$ cat config.mk
export PLATFORM = asap7
export DESIGN_NAME = popcount_arbiter
export DESIGN_NICKNAME = d
export VERILOG_FILES = /design/src/rtl/popcount_arbiter.sv
export SDC_FILE = /design/constraint.sdc
export NUM_CORES = 1
export LEC_CHECK = 0
export ABC_AREA = 1
export ABC_CLOCK_PERIOD_IN_PS = 690
export BUFFER_PORTS_ARGS = -buffer_cell BUFx3_ASAP7_75t_R
export CAP_MARGIN = 20
export CORE_MARGIN = 0.75
export CORE_UTILIZATION = 50
export CORNER = WC
export CTS_BUF_LIST = BUFx8_ASAP7_75t_R
export DETAILED_ROUTE_END_ITERATION = 6
export GPL_TIMING_DRIVEN = 0
export PLACE_DENSITY = 0.88
export SETUP_SLACK_MARGIN = 10.0
export SLEW_MARGIN = 20
export SYNTH_ARGS = -nofsm -noshare
export SYNTH_HDL_FRONTEND = slang
export SYNTH_SLANG_ARGS = --single-unit
export TNS_END_PERCENT = 30
$ cat constraint.sdc
# times in ps, capacitances in fF
create_clock -name clk -period 690 [get_ports clk]
set_input_delay 34.5 -clock clk [delete_from_list [all_inputs] [get_ports clk]]
set_output_delay 34.5 -clock clk [all_outputs]
set_load 2 [all_outputs]
$ cat src/rtl/popcount_arbiter.sv
// Round-robin arbiter sharing one combinational popcount unit between NREQ byte requesters.
// Define POPCOUNT_ARBITER_STATS_EN to add the saturating total_ones accumulator output.
//
// state   | meaning
// IDLE    | waiting for a request; round-robin winner is granted combinationally
// COMPUTE | winner's byte latched in operand register, popcount being registered
// RESPOND | rsp_valid high, rsp_count/rsp_id frozen until rsp_ready

module popcount_arbiter #(
   parameter int NREQ = 4
) (
   input  logic                    clk,
   input  logic                    rst_n,
   input  logic [NREQ-1:0]         req_valid,
   input  logic [8*NREQ-1:0]       req_data,
   output logic [NREQ-1:0]         req_ready,
   output logic                    rsp_valid,
   input  logic                    rsp_ready,
   output logic [3:0]              rsp_count,
   output logic [$clog2(NREQ)-1:0] rsp_id,
   output logic                    busy
`ifdef POPCOUNT_ARBITER_STATS_EN
   ,
   output logic [15:0]             total_ones
`endif
);

   localparam int ID_W = $clog2(NREQ);

   typedef enum logic [1:0] {
      IDLE    = 2'd0,
      COMPUTE = 2'd1,
      RESPOND = 2'd2
   } state_t;

   state_t            state;
   state_t            state_nxt;
   logic [7:0]        operand;
   logic [ID_W-1:0]   id_reg;
   logic [ID_W-1:0]   last_grant;
   logic [ID_W-1:0]   grant_idx;
   logic [ID_W-1:0]   cand;
   logic              grant_found;
   logic              accept;
   logic [3:0]        add_bits_out;
   logic [7:0]        req_bytes [NREQ];

   function automatic logic [3:0] add_bits(input logic [7:0] val);
      logic [3:0] cnt;
      cnt = '0;
      for (int b = 0; b < 8; b++) begin
         cnt = cnt + {3'b000, val[b]};
      end
      return cnt;
   endfunction

   for (genvar i = 0; i < NREQ; i++) begin : g_bytes
      assign req_bytes[i] = req_data[8*i +: 8];
   end

   // Search upward from last_grant+1 with wrap; first valid requester wins.
   always_comb begin
      grant_found = 1'b0;
      grant_idx   = '0;
      cand        = last_grant;
      for (int k = 0; k < NREQ; k++) begin
         cand = (cand == ID_W'(NREQ - 1)) ? '0 : cand + ID_W'(1);
         if (!grant_found && req_valid[cand]) begin
            grant_found = 1'b1;
            grant_idx   = cand;
         end
      end
   end

   assign accept       = (state == IDLE) && grant_found;
   assign add_bits_out = add_bits(operand);

   always_ff @(posedge clk or negedge rst_n) begin
      if (!rst_n) begin
         state <= IDLE;
      end else begin
         state <= state_nxt;
      end
   end

   always_comb begin
      state_nxt = state;
      case (state)
         IDLE:    if (grant_found) state_nxt = COMPUTE;
         COMPUTE: state_nxt = RESPOND;
         RESPOND: if (rsp_ready) state_nxt = IDLE;
         default: state_nxt = IDLE;
      endcase
   end

   // req_ready is gated by rst_n so no grant is advertised while held in reset.
   always_comb begin
      req_ready = '0;
      if (accept && rst_n) begin
         req_ready[grant_idx] = 1'b1;
      end
      rsp_valid = (state == RESPOND);
      busy      = (state != IDLE);
   end

   always_ff @(posedge clk or negedge rst_n) begin
      if (!rst_n) begin
         operand    <= '0;
         id_reg     <= '0;
         last_grant <= ID_W'(NREQ - 1);
         rsp_count  <= '0;
      end else begin
         if (accept) begin
            operand    <= req_bytes[grant_idx];
            id_reg     <= grant_idx;
            last_grant <= grant_idx;
         end
         if (state == COMPUTE) begin
            rsp_count <= add_bits_out;
         end
      end
   end

   assign rsp_id = id_reg;

`ifdef POPCOUNT_ARBITER_STATS_EN
   logic [16:0] ones_sum;

   assign ones_sum = {1'b0, total_ones} + {13'b0, rsp_count};

   always_ff @(posedge clk or negedge rst_n) begin
      if (!rst_n) begin
         total_ones <= '0;
      end else if (rsp_valid && rsp_ready) begin
         total_ones <= ones_sum[16] ? 16'hFFFF : ones_sum[15:0];
      end
   end
`endif

endmodule
# Word level (Yosys, flattened, before mapping)
# Cells that the tools add are included.
totals:
  regBits: 18
  out_inout_bits: 12
  in_bits: 39
  elab_cells: 73
classes:
  order_cmp: 7
  eq_ne: 8
  n_addsub: 11
  n_bitwise: 1
  muxes: 29
  n_reduce_logical: 12
ops:
  columns: ["operator", "n"]
  rows:
  - ["two-way mux 2 bit", 10]
  - ["adder 4 x 1 -> 4 bit", 4]
  - ["binary-select mux 8 bit (select 2 bit)", 1]
  - ["two-way mux 8 bit", 2]
  - ["less-than comparator 2 x 3 -> 1 bit, second input constant", 5]
  - ["== test 2 bit, second input constant", 5]
  - ["two-way mux 1 bit", 9]
  - ["adder 2 x 1 -> 2 bit, second input constant", 4]
  - ["binary-select mux 1 bit (select 2 bit)", 4]
  - ["logical AND 1 bit", 6]
  - ["case mux 2 bit (3 select lines)", 1]
  - ["adder 3 x 1 -> 4 bit", 1]
  - ["two-way mux 4 bit", 1]
  - ["adder 2 x 1 -> 3 bit", 1]
  - ["greater-or-equal comparator 3 bit, second input constant", 1]
  - ["logical NOT 1 bit", 3]
  - ["NOT 2 -> 3 bit", 1]
  - ["adder 1 x 1 -> 2 bit", 1]
  - ["demux 1 bit (select 2 bit)", 1]
  - ["== test 2 x 1 -> 1 bit, second input constant", 1]
  - ["greater-or-equal comparator 2 x 1 -> 1 bit, second input constant", 1]
  - ["logical NOT 2 bit", 1]
  - ["!= test 2 x 1 -> 1 bit, second input constant", 1]
  - ["!= test 2 bit, second input constant", 1]
  - ["other kinds (2)", 2]

# Logic depth before layout (Yosys ltp)
# Gate-level depths: netlist (run 1).
depth:
  depth_word: 19
  depth_mapped: 14

# Worst setup path before layout (run 1)
# Ideal clock, no wire load.
synth_timing:
  path_kind: "reg2reg"
  from: "register operand[1]"
  to: "register rsp_count[2]"
  synth_period_minus_slack_ps: 634.8
  path_stages_with_launch: 8
  setup_time_ps: 34.3
  arrival_time_ps: 600.5
  path_slack_ps: 55.2
  n_path_buf: 0
  cell_sequence: "DFFASRHQNx1 > FAx1 > FAx1 > INVx1 > FAx1 > NOR3x1 > XNOR2x2 > OA22x2"
synth_between:
  elab_chain_len: 7
synth_rtl:
  columns: ["element", "line", "rtl"]
  rows:
  - ["start, declared", "38", "logic [7:0] operand;"]
  - ["start signal, assigned", "114", "operand <= req_bytes[grant_idx];"]
  - ["adder 1 x 1 -> 2 bit", "52", "cnt = cnt + {3'b000, val[b]};"]
  - ["adder 2 x 1 -> 3 bit", "52", null]
  - ["adder 3 x 1 -> 4 bit", "52", null]
  - ["adder 4 x 1 -> 4 bit (4 in a row)", "52", null]
  - ["end signal, assigned", "119", "rsp_count <= add_bits_out;"]
  - ["end, declared", "19", "output logic [3:0] rsp_count,"]
# No other way between the ends.
# A chain may end at the register's enable or synchronous reset.

# Worst setup path in the final report (run 1)
layout_timing:
  from: "register last_grant[0]"
  to: "output req_ready[1]"
layout_between:
  elab_chain_len: 19
  elab_cells_between_ends: 42
layout_rtl:
  columns: ["element", "line", "rtl"]
  rows:
  - ["start, declared", "40", "logic [ID_W-1:0] last_grant;"]
  - ["start signal, assigned", "110", "last_grant <= ID_W'(NREQ - 1);"]
  - ["start signal, assigned", "116", "last_grant <= grant_idx;"]
  - ["adder 2 x 1 -> 2 bit or == test 2 bit (tied branches)", "67", "cand = (cand == ID_W'(NREQ - 1)) ? '0 : cand + ID_W'(1);"]
  - ["two-way mux 2 bit *", "67", null]
  - ["branches (longest 16 deep; another with less-than comparator 2 x 3 -> 1 bit)", null, null]
  - ["two-way mux 4 bit *", "99", "if (accept && rst_n) begin"]
  - ["end, declared", "16", "output logic [NREQ-1:0] req_ready,"]
# Every way passes the cells marked *. The select of a mux whose other input is x is not followed.

==> reports/results.txt, run 1 <==
run status: finished with violations
violations in the final reports: hold timing
Final ANT Viol Nets: 0
die area: 77.9 µm²
max_slew headroom: 66.7%
Crit. End Element: output pin
final count of hold timing violations: 5
1st-iter DRT viols: 22
max incr delay on CP: 126 ps
Via density: 5.79
Yosys reg bits: 18
M2 Wirelength: 182 µm
FP Rows: 26
footprint of the multi-input gates: 17.1 µm²
CTS sink count: 18
Routed wire per std cell: 1.37 µm
M4 routed WL: 35 µm
M3 routed WL: 228 µm
syn avg cell area: 0.128 µm²
global-route wire length before repair: 825 µm
CTS tree: built
Clock Latency Late Sink: 62 ps
share of cells above drive strength 1: 35.4%
synth top area cells: DFFASRHQNx1 (25%), AOI21x1 (13%), NAND3x1 (9.6%)
drt total wl: 467 µm
Sequential cell area: 6.82 µm²
GP Congestion: 0.529
dominant cell type by area after synthesis: DFFASRHQNx1
CTS H-tree lvls: 1
DP Wirelength: 397 µm
CP top delay family: buffers and inverters
number of port buffers: 50
Final Net Count: 331
die width: 8.83 µm
post-synthesis sequential area ratio: 25.4%
Mapped Cells: 210
CP startpoint kind: flip-flop
CP max FO: 10
WP buf/inv: 4
Fmax: 1570 MHz
# IOs: 51
Residual DRC: 0
fin. max-slew vios: 0
CTS root buf: BUFx8
number of diodes: 0
GRT Util Overall: 8.06%
mapped cell area: 26.8 µm²
Worst EP required: 656 ps
crit path kind: flip-flop to output pin
total grt overflow: 0
unrepaired setup endpoints after global routing: false
CP max-delay cell: DFFASRHQNx1
minimum clock period: 636 ps
Fin Hold WS: -1.15 ps
DR pass1 iterations: 4
Layout Skew: 2.39 ps
Worst-Margin Slew: 107 ps
count of different cell masters after synthesis: 30
# fillers: 260
Clock Path Buffers: 2
Synth-to-Final Area Change: 29.3%
largest net degree at the start of global routing: 23
die height: 8.83 µm
endpoints failing setup: 0
vias: 1968
synth warn: 1
CTS clk-pin slew, worst paths: 20 ps
min-delay worst type: input pin to asynchronous set/reset pin
top-area cell type share of the netlist area: 25.4%
cts bufs inserted: 3
Initial Utilization: 52.5%
critical path arrival: 601 ps
vias in the first global route: 2031
Final Cycle Share: 92.1%
setup tns final: 0 ps
core area: 51.2 µm²
Max Cap Viol: 0
critical-path cell list: BUFx12f > NAND2x2 > OAI21x1 > NAND2x1 > INVx1 > AOI21x1 > OAI21x1 > AOI21x1 > BUFx2 > AND4x1 > BUFx3
[Yosys cell counts (all sizes together)]
cell type / n
AOI21: 29
NAND3: 16
OA22: 1
AO21: 7
AND4: 5
TIEHI: 1
NAND2: 20
AO22: 1
OR2: 1
DFFASRHQN: 18
FA: 3
INV: 37
XOR2: 2
NOR2: 21
AND2: 9
OAI21: 22
NOR3: 3
BUF: 8
XNOR2: 2
OA21: 4
[flip-flops by register name, indices dropped and copies added (netlist names)]
signal	flops
operand	8
rsp_count	4
last_grant	2
rsp_id	2
state	2
[cells by family (layout without fill, tap and decap cells)]
group                      after synthesis  in the layout  share of synthesized area, %
other                                    1             18                         0.163
adders and majority gates                3              3                          2.28
AOI/OAI and AO/OA                       64             64                          27.0
buffers and inverters                   45            106                          10.7
and+or+nand+nor                         75             75                          32.0
DFF                                     18             18                          25.4
xor gates and xnor gates                 4              4                          2.39
[layout by cell type (no fill, tap or decap), types with 8 or more instances in the layout]
master,count
NAND2x1,14
BUFx3,52
AND2x2,8
NOR2x1,18
DFFASRHQNx1,18
AOI21x1,29
OAI21x1,22
INVx1,32
BUFx2,8
TIEHIx1,18
NAND3x1,16
[worst register-to-register path, stage by stage (launching register included)]
cell         delay [ps]
DFFASRHQNx1         105
FAx1                117
FAx1                 96
INVx1                32
FAx1                 31
INVx1                28
XOR2x2               44
INVx1                21
NOR3x1               33
XNOR2x2              52
OA22x2               31
[per-layer routing]
| layer | vias to the layer above | share of wire, % | track usage, % |
|---|---|---|---|
| M1 | 810 | - | - |
| M2 | 1037 | 39 | 17.4 |
| M3 | 91 | 49 | 16.2 |
| M4 | 30 | 7.5 | 2.56 |
| M5 | 0 | 4.3 | 2.91 |
| M6 | 0 | 0 | 0 |
| M7 | - | 0 | 0 |
[timing repair]
item | 4_1_cts | 5_1_grt
setup buffers | 2 | 4
hold buffers | 1 | 0
gates resized for setup | 0 | 0
endpoints found under the hold margin | 18 | 0
pin swaps | 1 | 1
endpoints found under the setup margin | 1 | 2
[area by class of cell]
class                           instances  area share, %
Multi-Input combinational cell        146           49.3
Tap cell                               52           4.37
Timing Repair Buffer                   57           14.1
Inverter                               37           5.00
Sequential cell                        18           19.7
Clock buffer                            4           2.02
Buffer                                  8           3.28
Tie cell                               18           2.27
[worst paths after layout]
path                                           start                   endpoint  slack, ps  cells past startpoint
max in group asynchronous                      rst_n  last_grant[0]$_DFFE_PN1P_        635                      2
min in group clk                           rsp_ready       state[1]$_DFFE_PN0P_          6                      3
setup / recovery           last_grant[0]$_DFFE_PN1P_               req_ready[1]         54                     11
hold reg to reg             rsp_count[3]$_DFFE_PN0P_   rsp_count[3]$_DFFE_PN0P_        102                      2
setup reg to reg              operand[1]$_DFFE_PN0P_   rsp_count[2]$_DFFE_PN0P_         74                     10
hold / removal                                 rst_n      rsp_id[1]$_DFFE_PN0P_         -1                      2
[through the flow]
stage | setup slack (ps) | utilization [%] | cells | instance area, µm² | hold slack (ps)
final | 54.3 | 67.8 | 340 | 34.7 | -1.15
after global placement | 24.4 | 65.4 | 329 | 33.5 | 49.7
after floorplan | 55.2 | - | 227 | 27.6 | -8.34
after detailed placement | 6.63 | 65.4 | 329 | 33.5 | 50.2
after CTS | 30.2 | 67.2 | 336 | 34.4 | 0.0857
after global routing | 22.7 | 67.8 | 340 | 34.7 | 0.436
Power of run 1 is left out: the tool's default activity adds up to more than one toggle a clock period on the data nets, which glitch-free logic cannot reach.
==> inputs of run 2 (changes only) <==
--- a/config.mk
+++ b/config.mk
@@ -9,12 +9,11 @@
 export ABC_CLOCK_PERIOD_IN_PS = 690
 export BUFFER_PORTS_ARGS = -buffer_cell BUFx3_ASAP7_75t_R
 export CAP_MARGIN = 20
-export CORE_MARGIN = 0.75
+export CORE_MARGIN = 1
 export CORE_UTILIZATION = 50
 export CORNER = WC
 export CTS_BUF_LIST = BUFx8_ASAP7_75t_R
 export DETAILED_ROUTE_END_ITERATION = 6
-export GPL_TIMING_DRIVEN = 0
 export PLACE_DENSITY = 0.88
 export SETUP_SLACK_MARGIN = 10.0
 export SLEW_MARGIN = 20
==> constraint.sdc (replaced) <==
# times in ps, capacitances in fF
create_clock -name clk -period 690 [get_ports clk]
set_input_delay 103.5 -clock clk [delete_from_list [all_inputs] [get_ports clk]]
set_output_delay 103.5 -clock clk [all_outputs]
set_load 2 [all_outputs]
==> run 2 against run 1 <==
Cell count is 1.8% lower. First-iteration DRC count down 18%. Via count about the same. Core utilization decreased by 2.1 points. Clock skew barely moved. Flip-flop and latch count is the same. Maximum frequency shrank 4.2%. Setup slack worse by 28 ps. The flow now finishes without violations. Clock-buffer cell count shrank 1. Die area is 12% higher.
==> reports/results.txt, run 2 (synthesis gave the netlist of run 1 again) <==
drt total wl: 481 µm (+3.0%)
# fillers: 270 (+3.8%)
global-route wire length before repair: 825 µm (unchanged)
CTS tree: built
Residual DRC: 0 (unchanged)
CP startpoint kind: flip-flop
max_slew headroom: 26.1% (-41 points)
Worst EP required: 587 ps (-69 ps)
total grt overflow: 0 (unchanged)
FP Rows: 26 (unchanged)
Final ANT Viol Nets: 0 (unchanged)
share of cells above drive strength 1: 34.0% (-1.4 points)
min-delay worst type: input pin to asynchronous set/reset pin
fin. max-slew vios: 0 (unchanged)
unrepaired setup endpoints after global routing: true
Layout Skew: 2.40 ps (+0.0134 ps)
DP Wirelength: 404 µm (+1.7%)
critical path arrival: 560 ps (-41 ps)
minimum clock period: 664 ps (+28.1 ps)
CTS H-tree lvls: 1 (unchanged)
die area: 87.0 µm² (+12%)
CTS root buf: BUFx8
Max Cap Viol: 0 (unchanged)
CP max FO: 12 (+2)
Final Cycle Share: 96.2% (+4.1 points)
vias in the first global route: 1973 (-2.9%)
Clock Latency Late Sink: 62 ps (about the same)
reg-to-reg startpoint: operand[1]$_DFFE_PN0P_
Via density: 5.89 (+1.7%)
max FFs per register: 8 (unchanged)
DR pass1 iterations: 3 (-1)
# IOs: 51 (unchanged)
commonest non-fill, non-tap cell in the layout: BUFx3
run status: finished, final reports clean
biggest regs: operand x8, rsp_count x4
Clock Path Buffers: 2 (unchanged)
vias: 1967 (-0.051%)
GRT Util Overall: 7.14% (-0.92 points)
1st-iter DRT viols: 18 (-18%)
Worst-Margin Slew: 237 ps (+130 ps)
crit path kind: flip-flop to output pin
Initial Utilization: 52.5% (unchanged)
endpoints failing setup: 0 (unchanged)
R2R Path End: rsp_count[2]$_DFFE_PN0P_
final count of hold timing violations: 0 (-5)
Routed wire per std cell: 1.44 µm (+4.8%)
commonest non-fill, non-tap cells in the layout: BUFx3 (52), INVx1 (32), AOI21x1 (29)
cts bufs inserted: 3 (unchanged)
largest net degree at the start of global routing: 23 (unchanged)
die width: 9.33 µm (+5.7%)
Synth-to-Final Area Change: 25.3%
Crit. End Element: output pin
Worst R2R Setup Slack: 61 ps (-13 ps)
dpl ws: 59.0 ps (+52.4 ps)
core area: 51.2 µm² (unchanged)
CTS sink count: 18 (unchanged)
die height: 9.33 µm (+5.7%)
fin worst setup slack: 26.2 ps (-28.1 ps)
Fmax: 1510 MHz (-4.2%)
GP Congestion: 0.506 (-4.3%)
CTS clk-pin slew, worst paths: 20 ps (about the same)
R2R cell count: 7 (-3)
number of diodes: 0 (unchanged)
Final Net Count: 326 (-1.5%)
setup tns final: 0 ps (unchanged)
number of port buffers: 50 (unchanged)
Most flops, register: operand
==> run 2: how the worst max path moves through the flow <==
| stage | startpoint | endpoint | slack [ps] |
|---|---|---|---|
| floorplan | operand[1]$_DFFE_PN0P_ | rsp_count[2]$_DFFE_PN0P_ | 55 |
| global placement | operand[1]$_DFFE_PN0P_ | rsp_count[2]$_DFFE_PN0P_ | 63 |
| detailed placement | operand[1]$_DFFE_PN0P_ | rsp_count[2]$_DFFE_PN0P_ | 59 |
| CTS | last_grant[0]$_DFFE_PN1P_ | req_ready[3] | 17 |
| global route | last_grant[0]$_DFFE_PN1P_ | req_ready[2] | 3 |
| finish | last_grant[0]$_DFFE_PN1P_ | req_ready[2] | 26 |
==> run 2: final cells by class <==
type	instances	area, µm²	share of cell area [%]
clock buffers	3	0.525	1.56
inverters	37	1.75	5.20
multi-input cells	146	17.1	50.8
flip-flops and latches	18	6.82	20.3
well taps	52	1.52	4.51
tie cells	18	0.787	2.34
repair buffers	60	5.13	15.3
==> run 2: worst max-delay path: stages (launching register included) <==
cell and delay (ps):
DFFASRHQNx1 80, BUFx3 62, INVx3 40, NAND2x1 34
NAND2x2 25, NAND2x1 30, NAND2x1 26, NOR2x2 22
INVx2 20, NAND2x2 22, NAND2x2 26, INVx1 26
AND4x1 49, BUFx3 32
==> run 2: layer usage <==
layer  up-vias  routed length, µm  global-route usage (%)
M5           0                 24                    2.59
M4          27                 52                    3.09
M3         103                235                    14.2
M6           0                  0                       0
M2        1038                169                    15.1
M7           -                  0                       0
M1         799                  -                       -
==> run 2: through the flow <==
stage	hold slack, ps	instance area, µm²	instances	utilization, %
after floorplan	60.7	27.6	227	-
after global placement	103	32.8	327	64.1
after detailed placement	103	32.8	327	64.1
after CTS	47.4	33.3	330	65.2
after global routing	48.6	33.6	334	65.7
final	47.2	33.6	334	65.7
==> run 2: timing repair <==
| item | in CTS | in global routing |
|---|---|---|
| resized for setup | 1 | 0 |
| hold buffers | 0 | 0 |
| endpoints found under the setup margin | 2 | 3 |
| setup buffers | 0 | 4 |
Power of run 2 is left out for the same reason.
